File: config.mk
export PLATFORM = asap7
export DESIGN_NAME = prog_timer_flat
export DESIGN_NICKNAME = d
export VERILOG_FILES = /design/src/rtl/prog_timer_if.sv /design/src/rtl/prog_timer.sv /design/src/flat_wrapper.sv
export SDC_FILE = /design/constraint.sdc
export NUM_CORES = 1
export LEC_CHECK = 0
export BUFFER_PORTS_ARGS = -buffer_cell BUFx2_ASAP7_75t_R
export CORE_UTILIZATION = 40
export CORNER = BC
export CTS_CLUSTER_DIAMETER = 5
export CTS_CLUSTER_SIZE = 24
export DETAILED_ROUTE_END_ITERATION = 10
export RECOVER_POWER = 50
export SLEW_MARGIN = 20
export SYNTH_ARGS = -nofsm -noshare
export SYNTH_HDL_FRONTEND = slang
export SYNTH_SLANG_ARGS = --single-unit
File: constraint.sdc
# times in ps, capacitances in fF
create_clock -name clk_i -period 434 [get_ports clk_i]
set_input_delay 21.7 -clock clk_i [delete_from_list [all_inputs] [get_ports clk_i]]
set_output_delay 21.7 -clock clk_i [all_outputs]
set_load 5 [all_outputs]
File: src/rtl/prog_timer_if.sv
// Control/status bundle between the wrapper layer and prog_timer.
// The wrapper drives the master side; the timer is the slave.
interface prog_timer_if #(
    parameter int WIDTH   = 32,
    parameter int PRESC_W = 8
);
    logic               start_i;
    logic               stop_i;
    logic               pause_i;
    logic               mode_i;
    logic [WIDTH-1:0]   period_i;
    logic [PRESC_W-1:0] presc_i;
    logic               irq_clr_i;
    logic [WIDTH-1:0]   count_o;
    logic               busy_o;
    logic               done_o;
    logic               irq_o;

    modport master (
        output start_i, stop_i, pause_i, mode_i, period_i, presc_i, irq_clr_i,
        input  count_o, busy_o, done_o, irq_o
    );

    modport slave (
        input  start_i, stop_i, pause_i, mode_i, period_i, presc_i, irq_clr_i,
        output count_o, busy_o, done_o, irq_o
    );
endinterface

File: src/rtl/prog_timer.sv
// Programmable down-counting timer: one-shot or auto-reload, pause/resume,
// abort, one-cycle done pulse and a sticky interrupt flag.
// Optional tick prescaler compiled in with `define PROG_TIMER_PRESCALE_EN;
// without it the counter ticks every clock and presc_i is ignored.
module prog_timer #(
    parameter int WIDTH   = 32,
    parameter int PRESC_W = 8
) (
    input  logic         clk_i,
    input  logic         arst_i,
    prog_timer_if.slave  bus
);
    typedef enum logic [1:0] {
        IDLE  = 2'd0,
        RUN   = 2'd1,
        PAUSE = 2'd2,
        DONE  = 2'd3
    } state_t;

    localparam logic [WIDTH-1:0] ONE = WIDTH'(1);

    state_t           state;
    logic [WIDTH-1:0] count;
    logic             mode_q;
    logic             done_q;
    logic             irq_q;

    logic             active;
    logic             start_ok;
    logic             advance;
    logic             tick;
    logic             expire;

    // A start with a zero period is treated as if no start had been issued.
    assign start_ok = bus.start_i && (bus.period_i != '0);
    assign active   = (state == RUN) || (state == PAUSE);
    // Edges on which the count may move: nothing of higher priority claims them.
    assign advance  = active && !bus.stop_i && !start_ok && !bus.pause_i;
    assign expire   = advance && tick && (count == ONE);

`ifdef PROG_TIMER_PRESCALE_EN
    localparam logic [PRESC_W-1:0] PONE = PRESC_W'(1);
    logic [PRESC_W-1:0] presc_cnt;

    assign tick = (presc_cnt == bus.presc_i);

    // Prescaler: counts 0..presc_i while advancing, frozen in PAUSE, cleared on start/stop.
    always_ff @(posedge clk_i or posedge arst_i) begin
        if (arst_i) begin
            presc_cnt <= '0;
        end else if (bus.stop_i || start_ok) begin
            presc_cnt <= '0;
        end else if (advance) begin
            presc_cnt <= tick ? '0 : presc_cnt + PONE;
        end
    end
`else
    logic unused_presc;
    assign unused_presc = ^bus.presc_i;
    assign tick         = 1'b1;
`endif

    // Main control: priority stop > start > pause > tick, plus done/irq flags.
    always_ff @(posedge clk_i or posedge arst_i) begin
        if (arst_i) begin
            state  <= IDLE;
            count  <= '0;
            mode_q <= 1'b0;
            done_q <= 1'b0;
            irq_q  <= 1'b0;
        end else begin
            // NOTE: non-blocking everywhere here so every right-hand side sees
            // the pre-edge value, independent of statement order.
            done_q <= expire;
            irq_q  <= expire | (irq_q & ~bus.irq_clr_i);
            if (bus.stop_i) begin
                state <= IDLE;
                count <= '0;
            end else if (start_ok) begin
                count  <= bus.period_i;
                mode_q <= bus.mode_i;
                state  <= bus.pause_i ? PAUSE : RUN;
            end else if (active) begin
                if (bus.pause_i) begin
                    state <= PAUSE;
                end else begin
                    state <= RUN;
                    if (tick) begin
                        if (count == ONE) begin
                            // Reload in the same edge so zero is never visible.
                            if (mode_q && (bus.period_i != '0)) begin
                                count <= bus.period_i;
                            end else begin
                                count <= '0;
                                state <= DONE;
                            end
                        end else begin
                            count <= count - ONE;
                        end
                    end
                end
            end
        end
    end

    assign bus.count_o = count;
    assign bus.busy_o  = active;
    assign bus.done_o  = done_q;
    assign bus.irq_o   = irq_q;
endmodule

File: src/flat_wrapper.sv
// flat-port wrapper written by rule: the top's interface ports become plain ports
module prog_timer_flat 
#(
    parameter int WIDTH   = 32,
    parameter int PRESC_W = 8
)
  (clk_i, arst_i, bus_start_i, bus_stop_i, bus_pause_i, bus_mode_i, bus_period_i, bus_presc_i, bus_irq_clr_i, bus_count_o, bus_busy_o, bus_done_o, bus_irq_o);
  prog_timer_if #(.WIDTH(WIDTH), .PRESC_W(PRESC_W)) bus_i ();
  input  logic clk_i;
  input  logic arst_i;
  input wire logic [$bits(bus_i.start_i)-1:0] bus_start_i;
  input wire logic [$bits(bus_i.stop_i)-1:0] bus_stop_i;
  input wire logic [$bits(bus_i.pause_i)-1:0] bus_pause_i;
  input wire logic [$bits(bus_i.mode_i)-1:0] bus_mode_i;
  input wire logic [$bits(bus_i.period_i)-1:0] bus_period_i;
  input wire logic [$bits(bus_i.presc_i)-1:0] bus_presc_i;
  input wire logic [$bits(bus_i.irq_clr_i)-1:0] bus_irq_clr_i;
  output wire logic [$bits(bus_i.count_o)-1:0] bus_count_o;
  output wire logic [$bits(bus_i.busy_o)-1:0] bus_busy_o;
  output wire logic [$bits(bus_i.done_o)-1:0] bus_done_o;
  output wire logic [$bits(bus_i.irq_o)-1:0] bus_irq_o;
  assign bus_i.start_i = bus_start_i;
  assign bus_i.stop_i = bus_stop_i;
  assign bus_i.pause_i = bus_pause_i;
  assign bus_i.mode_i = bus_mode_i;
  assign bus_i.period_i = bus_period_i;
  assign bus_i.presc_i = bus_presc_i;
  assign bus_i.irq_clr_i = bus_irq_clr_i;
  assign bus_count_o = bus_i.count_o;
  assign bus_busy_o = bus_i.busy_o;
  assign bus_done_o = bus_i.done_o;
  assign bus_irq_o = bus_i.irq_o;
  prog_timer #(.WIDTH(WIDTH), .PRESC_W(PRESC_W)) u_core (.clk_i(clk_i), .arst_i(arst_i), .bus(bus_i));
endmodule
-- Word-level counts from Yosys, hierarchy flattened
Index checks and enable logic that the tools add are counted.
- eq/ne operators: 4
- bitwise gates (word level): 4
- reductions and logical operators: 14
- add/sub/neg operators: 1
- multiplexer cells: 13
- operators with widths (operator ; number):
    32-bit two-way mux ; 6
    32-bit by 1-bit == test with 1-bit output, second input constant ; 1
    32-bit nonzero test ; 1
    32-bit by 1-bit subtractor with 32-bit output, second input constant ; 1
    2-bit two-way mux ; 7
    1-bit logical AND ; 6
    2-bit AND reduction ; 2
    1-bit logical NOT ; 3
    3-bit by 2-bit inequality test with 1-bit output, second input constant ; 1
    3-bit nonzero test ; 1
    2-bit by 1-bit == test with 1-bit output, second input constant ; 1
    2-bit == test, second input constant ; 1
    1-bit inverter ; 2
    1-bit AND ; 1
    1-bit logical OR ; 1
    1-bit OR ; 1
- register bits after elaboration: 37
- input port bits: 47
- output and inout bits: 35
- logic and storage cells: 41

-- Longest topological paths before layout
Gate-level depths: netlist of the first run.
- word-level depth: 8
- mapped depth: 8
- depth with buffers taken out: 6

-- Worst setup path after synthesis of the first run
Ideal clock, no wire load.
- path type: register -> register
- start point: reg u_core.count[16] (netlist: u_core.bus.count_o[16])
- end point: reg u_core.count[6] (netlist: u_core.bus.count_o[6])
- data required time: 419.3 ps
- arrival: 233.2 ps
- buffers on the path: 1
- library setup time: 14.7 ps
- stages on the path, launching flop included: 8
- clock period less this slack: 248.0 ps
- setup slack: 186.0 ps
- cells stage by stage: DFFASRHQNx1 > AND4x1 > AND3x1 > AND5x2 > OA211x2 > BUFx6f > AO32x1 > OA21x2
- word-level cells in the longest chain between the ends: 6
- ends and longest elaborated chain (element ; line ; source):
    start: declaration ; prog_timer.sv:23 ; logic [WIDTH-1:0] count;
    start signal: assignment ; prog_timer.sv:80 ; count <= bus.period_i;
    start signal: assignment ; prog_timer.sv:92 ; count <= bus.period_i;
    start signal: assignment ; prog_timer.sv:98 ; count <= count - ONE;
    32-bit by 1-bit == test with 1-bit output ; prog_timer.sv:89 ; if (count == ONE) begin
    32-bit two-way mux ; prog_timer.sv:89 ;
    32-bit two-way mux ; prog_timer.sv:84 ; if (bus.pause_i) begin
    32-bit two-way mux ; prog_timer.sv:83 ; end else if (active) begin
    32-bit two-way mux ; prog_timer.sv:79 ; end else if (start_ok) begin
    32-bit two-way mux ; prog_timer.sv:76 ; if (bus.stop_i) begin
No other way between the ends. The select of a mux whose other input is x is not followed.
A chain may end at the register's enable or synchronous reset.

-- Final worst setup path of the first run
- start point: reg u_core.count[16] (netlist: u_core.bus.count_o[16])
- end point: reg u_core.count[12] (netlist: u_core.bus.count_o[12])
The elaborated chain is that of the path after synthesis.

==> impl_metrics.json, run 1 <==
{
  "grt_pass1_vias": 3337,
  "die_h_um": 12.1,
  "p_sw_share_pct": 40.8,
  "dp_cells": 473,
  "cts_buffer_depth": 2,
  "netlist_area_um2": 40.4,
  "final_hold_viol_count": 0,
  "fp.dieW_um": 12.1,
  "grt_max_degree": 38,
  "hp-class": "primary input to flop",
  "layout.nets": 458,
  "first_iter_violations": 74,
  "slew_violations": 0,
  "drv_cap": 0,
  "ios": 82,
  "route.detailed.drc": 0,
  "viasPerCell": 7.50,
  "rsz0062_at_grt": "false",
  "track_usage_pct": 9.06,
  "fmax_mhz": 3480,
  "p_clk_share_pct": 27.1,
  "num_vias": 3631,
  "ir_drop_uv": 1890,
  "min_path_cells": 3,
  "ant_nets": 0,
  "rows": 36,
  "status": "finished clean",
  "path_class": "flop to flop",
  "power.density_nw_per_um2": 7260,
  "p_sw_uw": 145,
  "cts_tree": "built",
  "synth_warnings": 1,
  "fin_util_pct": 50.6,
  "num-fill-cells": 570,
  "ys_seq_area_share_pct": 34.7,
  "hold_end": "u_core.bus.count_o[10]$_DFFE_PP0P_",
  "die_area_um2": 145,
  "clk_pin_slew_worst_paths_ps": 28,
  "combinationalPowerShare_pct": 40.8,
  "area_growth_pct": 21.5,
  "drt-pass1-iter-count": 4,
  "place_hpwl_um": 803,
  "synth_ff_type": "DFFASRHQNx1",
  "required_ps": 460,
  "layout-drive-gt1-share_pct": 33.3,
  "power_uw": 357,
  "initial_core_util_pct": 41.6,
  "ys_seq_elements": 37,
  "regToRegEndpoint": "u_core.bus.count_o[12]$_DFFE_PP0P_",
  "setup_violations": 0,
  "diodes": 0,
  "arrival_ps": 313,
  "leakage_nw": 23.7,
  "skew_ps": 4.96,
  "cts_sinks": 37,
  "insertion_delay_ps": 41,
  "grt-ovfl-total": 0,
  "place_congestion": 0.592,
  "async_flop_share_pct": 100,
  "seqPwrFrac_pct": 32.1,
  "wl_per_cell_um": 2.28,
  "r2r_start": "u_core.bus.count_o[16]$_DFFE_PP0P_",
  "syn_avg_cell_area_um2": 0.131,
  "syn_inst": 309,
  "start_kind": "flop",
  "wl_mm": 1.10,
  "final_cells": 484,
  "critPathLaunch": "u_core.bus.count_o[16]$_DFFE_PP0P_",
  "numCtsBuffers": 5,
  "reg2reg_depth": 6,
  "post_cts_resized": 0,
  "max-slew-margin-rel_pct": 24.5,
  "fin_ws_ps": 147,
  "cts_htree_levels": 2,
  "tightest_slew_ps": 241,
  "endpoint_kind": "flop",
  "p_int_uw": 211,
  "rrSetupSlack_ps": 147,
  "finalCriticalPeriod_ps": 287,
  "synthDistinctLibCells": 36,
  "grt_pass1_wl_mm": 1.71,
  "numPortBuffers": 73,
  "final_cell_mix": "BUFx2 (81), INVx1 (43), DFFASRHQNx1 (37), TIEHIx1 (37)",
  "crit_fanout": 26,
  "layout_commonest_cell": "BUFx2",
  "core_area_um2": 97.1,
  "post-route-period-util_pct": 66.2,
  "root_buffer": "BUFx2",
  "min_from": "bus_period_i[10]",
  "finalSetupTns_ps": 0,
  "pre_cts_slack_ps": 151
}
[Yosys cell counts (2+ instances only)]
library cell | n | area (um2)
NAND3x1 | 4 | 0.642
AO21x2 | 2 | 0.204
INVx1 | 43 | 1.88
AOI21x1 | 2 | 0.233
AOI211x1 | 2 | 0.350
OAI22x1 | 2 | 0.292
OAI21x1 | 8 | 0.933
OR3x1 | 10 | 0.875
AND3x1 | 16 | 1.40
BUFx6f | 3 | 0.437
AO22x2 | 5 | 0.729
BUFx2 | 13 | 0.948
OA211x2 | 3 | 0.350
NOR2x1 | 7 | 0.612
NAND2x1 | 12 | 1.05
AO21x1 | 19 | 1.66
AND5x2 | 2 | 0.583
AOI22x1 | 2 | 0.292
AO32x1 | 22 | 2.57
OR4x1 | 11 | 1.12
DFFASRHQNx1 | 37 | 14.0
XNOR2x2 | 2 | 0.321
OA21x2 | 20 | 2.04
OR2x2 | 7 | 0.612
AND4x1 | 22 | 2.25
AO22x1 | 16 | 2.10
AND2x2 | 7 | 0.612
BUFx3 | 2 | 0.175
[power by group through the flow]
stage          Combinational (mW)  Sequential [mW]  Clock [mW]
2_1_floorplan               0.116            0.114           0
3_3_place_gp                0.144            0.117           0
3_5_place_dp                0.145            0.117           0
4_1_cts                     0.146            0.114      0.0980
5_1_grt                     0.152            0.115       0.101
6_report                    0.146            0.115      0.0965
[sequential cells by signal, indices dropped and copies added (netlist names)]
register	cells
u_core.bus.count_o	32
u_core.bus.done_o	1
u_core.bus.irq_o	1
u_core.mode_q	1
u_core.state	2
[cell type report]
class	instances	area [um2]	area share (%)
clock buffers	8	0.948	1.93
inverters	43	1.88	3.83
flip-flops and latches	37	14.0	28.6
tie cells	37	1.62	3.30
multi-input cells	210	22.9	46.6
repair buffers	77	5.63	11.5
well taps	72	2.10	4.28
[repair_timing]
item | 4_1_cts | 5_1_grt
hold buffers | 3 | 0
endpoints found under the hold margin | 3 | 0
setup buffers | 0 | 0
[how the worst max path moves through the flow]
stage	to	slack, ps
global route	u_core.bus.count_o[12]$_DFFE_PP0P_	140
floorplan	u_core.bus.count_o[6]$_DFFE_PP0P_	186
global placement	u_core.bus.count_o[11]$_DFFE_PP0P_	152
finish	u_core.bus.count_o[12]$_DFFE_PP0P_	147
detailed placement	u_core.bus.count_o[11]$_DFFE_PP0P_	151
CTS	u_core.bus.count_o[12]$_DFFE_PP0P_	151
[routing by layer]
layer  track usage, %  part of all wire (%)  wire length [um]
M4               2.31                    10               113
M7                  0                     0                 0
M6                  0                     0                 0
M3               18.0                    48               525
M5               3.37                   5.0                55
M2               20.6                    37               407
[metrics by stage]
step,cell area [um2],hold slack (ps)
after global routing,49.1,1.33
after detailed placement,47.9,39.0
final,49.1,3.07
after floorplan,42.0,22.7
after global placement,47.9,38.7
after CTS,49.1,1.91
[worst max-delay path, cell delays in order, from the launching register on]
cell and delay, ps:
DFFASRHQNx1 60, AND4x1 42, AND3x1 37, AND5x2 32, OA211x2 47, AO221x1 29, OA211x2 20
[logic make-up (layout without fill, tap and decap cells)]
family | Yosys count | count (layout) | synth area share (%)
compound gates | 106 | 106 | 30.6
xor+xnor | 2 | 2 | 0.794
buf+inv | 61 | 128 | 8.52
flops | 37 | 37 | 34.7
other cells | 1 | 37 | 0.108
simple gates | 102 | 102 | 25.3
Power figures use the tool's default switching activity.
==> inputs of run 2 (changes only) <==
--- a/config.mk
+++ b/config.mk
@@ -11,6 +11,7 @@
 export CTS_CLUSTER_DIAMETER = 5
 export CTS_CLUSTER_SIZE = 24
 export DETAILED_ROUTE_END_ITERATION = 10
+export PLACE_DENSITY = 0.67
 export RECOVER_POWER = 50
 export SLEW_MARGIN = 20
 export SYNTH_ARGS = -nofsm -noshare
==> constraint.sdc (replaced) <==
# times in ps, capacitances in fF
create_clock -name clk_i -period 234 [get_ports clk_i]
set_input_delay 11.7 -clock clk_i [delete_from_list [all_inputs] [get_ports clk_i]]
set_output_delay 11.7 -clock clk_i [all_outputs]
set_load 5 [all_outputs]
==> run 2 against run 1 <==
The flow now finishes with violations (setup timing); global-route usage rose by 0.73 points; core utilization rose by 6.4 points; routed wire length rose by 5.4%; sequential share of layout area fell by 3.2 points; critical path type unchanged; largest cell class unchanged.
==> impl_metrics.json, run 2 (synthesis results as in run 1) <==
{
  "ios": 82,
  "drt-pass1-iter-count": 4,
  "slowest_stage": "DFFASRHQNx1",
  "power.density_nw_per_um2": 12900,
  "wl_mm": 1.16,
  "layout.nets": 532,
  "leakage_nw": 29.5,
  "start_kind": "flop",
  "max-slew-margin-rel_pct": 60.7,
  "skew_ps": 3.85,
  "ir_drop_uv": 3440,
  "power_uw": 714,
  "slew_violations": 0,
  "fin_ws_ps": -0.880,
  "grt_pass1_vias": 3811,
  "r2r_start": "u_core.bus.count_o[2]$_DFFE_PP0P_",
  "grt-ovfl-total": 0,
  "initial_core_util_pct": 41.6,
  "final_hold_viol_count": 0,
  "final_cell_mix": "BUFx2 (118), INVx1 (42), DFFASRHQNx1 (37), TIEHIx1 (37), BUFx3 (36)",
  "die_h_um": 12.1,
  "critPathLaunch": "u_core.bus.count_o[2]$_DFFE_PP0P_",
  "insertion_delay_ps": 40,
  "largest_reg_flops": 32,
  "layout-drive-gt1-share_pct": 44.4,
  "arrival_ps": 262,
  "die_area_um2": 145,
  "ant_nets": 0,
  "wl_per_cell_um": 2.08,
  "worst_path_largest_cell_delay_ps": 55,
  "final_cells": 558,
  "cts_buffer_depth": 2,
  "clk_pin_slew_worst_paths_ps": 27,
  "endpoint": "u_core.bus.count_o[12]$_DFFE_PP0P_",
  "fmax_mhz": 4260,
  "place_congestion": 0.604,
  "post-route-period-util_pct": 100,
  "grt_max_degree": 38,
  "cts_sinks": 37,
  "area_growth_pct": 37.0,
  "fp.dieW_um": 12.1,
  "path_class": "flop to flop",
  "numCtsBuffers": 5,
  "num_vias": 4017,
  "layout_commonest_cell": "BUFx2",
  "cts_tree": "built",
  "rows": 36,
  "endpoint_kind": "flop",
  "numPortBuffers": 73,
  "reg2reg_depth": 7,
  "regToRegEndpoint": "u_core.bus.count_o[12]$_DFFE_PP0P_",
  "core_area_um2": 97.1,
  "hp-class": "primary input to flop",
  "drv_cap": 0,
  "first_iter_violations": 83,
  "grt_pass1_wl_mm": 1.86,
  "status": "complete, but fails checks",
  "rrSetupSlack_ps": -0.9,
  "track_usage_pct": 9.79,
  "required_ps": 261,
  "place_hpwl_um": 867,
  "failed_checks": "setup timing",
  "root_buffer": "BUFx2",
  "viasPerCell": 7.20,
  "cts_htree_levels": 2,
  "finalCriticalPeriod_ps": 235,
  "dp_cells": 511,
  "diodes": 0,
  "route.detailed.drc": 0,
  "tightest_slew_ps": 126,
  "setup_violations": 2,
  "worstPathCellList": "AND4x1 > AND4x1 > AND5x2 > OA211x2 > BUFx6f > AO221x1 > OA211x2",
  "crit_fanout": 12,
  "rsz0062_at_grt": "true"
}
run 2: what timing repair did:
action,4_1_cts,5_1_grt
setup buffers,0,1
endpoints found under the hold margin,57,2
hold buffers,36,2
gates resized for setup,0,2
endpoints found under the setup margin,0,13
run 2: worst min path at each step:
stage                          start                                 end  slack, ps  depth (start not counted)
global placement    bus_period_i[11]  u_core.bus.count_o[11]$_DFFE_PP0P_         29                          3
global route        bus_period_i[19]  u_core.bus.count_o[19]$_DFFE_PP0P_          1                          3
floorplan           bus_period_i[11]  u_core.bus.count_o[11]$_DFFE_PP0P_         13                          2
finish              bus_period_i[19]  u_core.bus.count_o[19]$_DFFE_PP0P_          2                          3
CTS                      bus_pause_i         u_core.state[0]$_DFFE_PP0P_        0.2                          3
detailed placement  bus_period_i[11]  u_core.bus.count_o[11]$_DFFE_PP0P_         29                          3
run 2: layer usage:
metal | routed length [um] | global-route usage [%] | vias up
M3 | 553 | 19.1 | 344
M4 | 141 | 3.12 | 52
M5 | 45 | 2.67 | 0
M1 | - | - | 1474
M2 | 424 | 22.9 | 2147
M6 | 0 | 0 | 0
M7 | 0 | 0 | -
run 2: worst max-delay path, delay by kind of cell, from the launching register on:
kind	cells	cell delay, ps
flops	1	55
compound gates	3	64
buf+inv	1	17
simple gates	3	83
run 2: power by group:
part           switching, mW  internal [mW]
logic                  0.181          0.154
clock network         0.0845         0.0921
registers             0.0183          0.184
total                  0.284          0.430
run 2: cell type report:
class                   instances  area [um2]
clock buffers                   8       0.904
fillers                       531        41.8
inverters                      43        1.90
multi-input cells             210        23.1
flip-flops and latches         37        14.0
well taps                      72        2.10
tie cells                      37        1.62
repair buffers                151        11.8
run 2: per-stage QoR:
step	cell area (um2)	hold slack (ps)	setup slack, ps	setup TNS [ps]	utilization, %
floorplan	42.2	12.7	0.0453	0	-
global placement	51.6	28.5	6.69	0	53.1
detailed placement	51.6	28.5	5.35	0	53.1
CTS	55.1	0.159	1.01	0	56.7
global route	55.3	1.19	-3.36	-8.46	57.0
finish	55.3	1.76	-0.880	-0.956	57.0
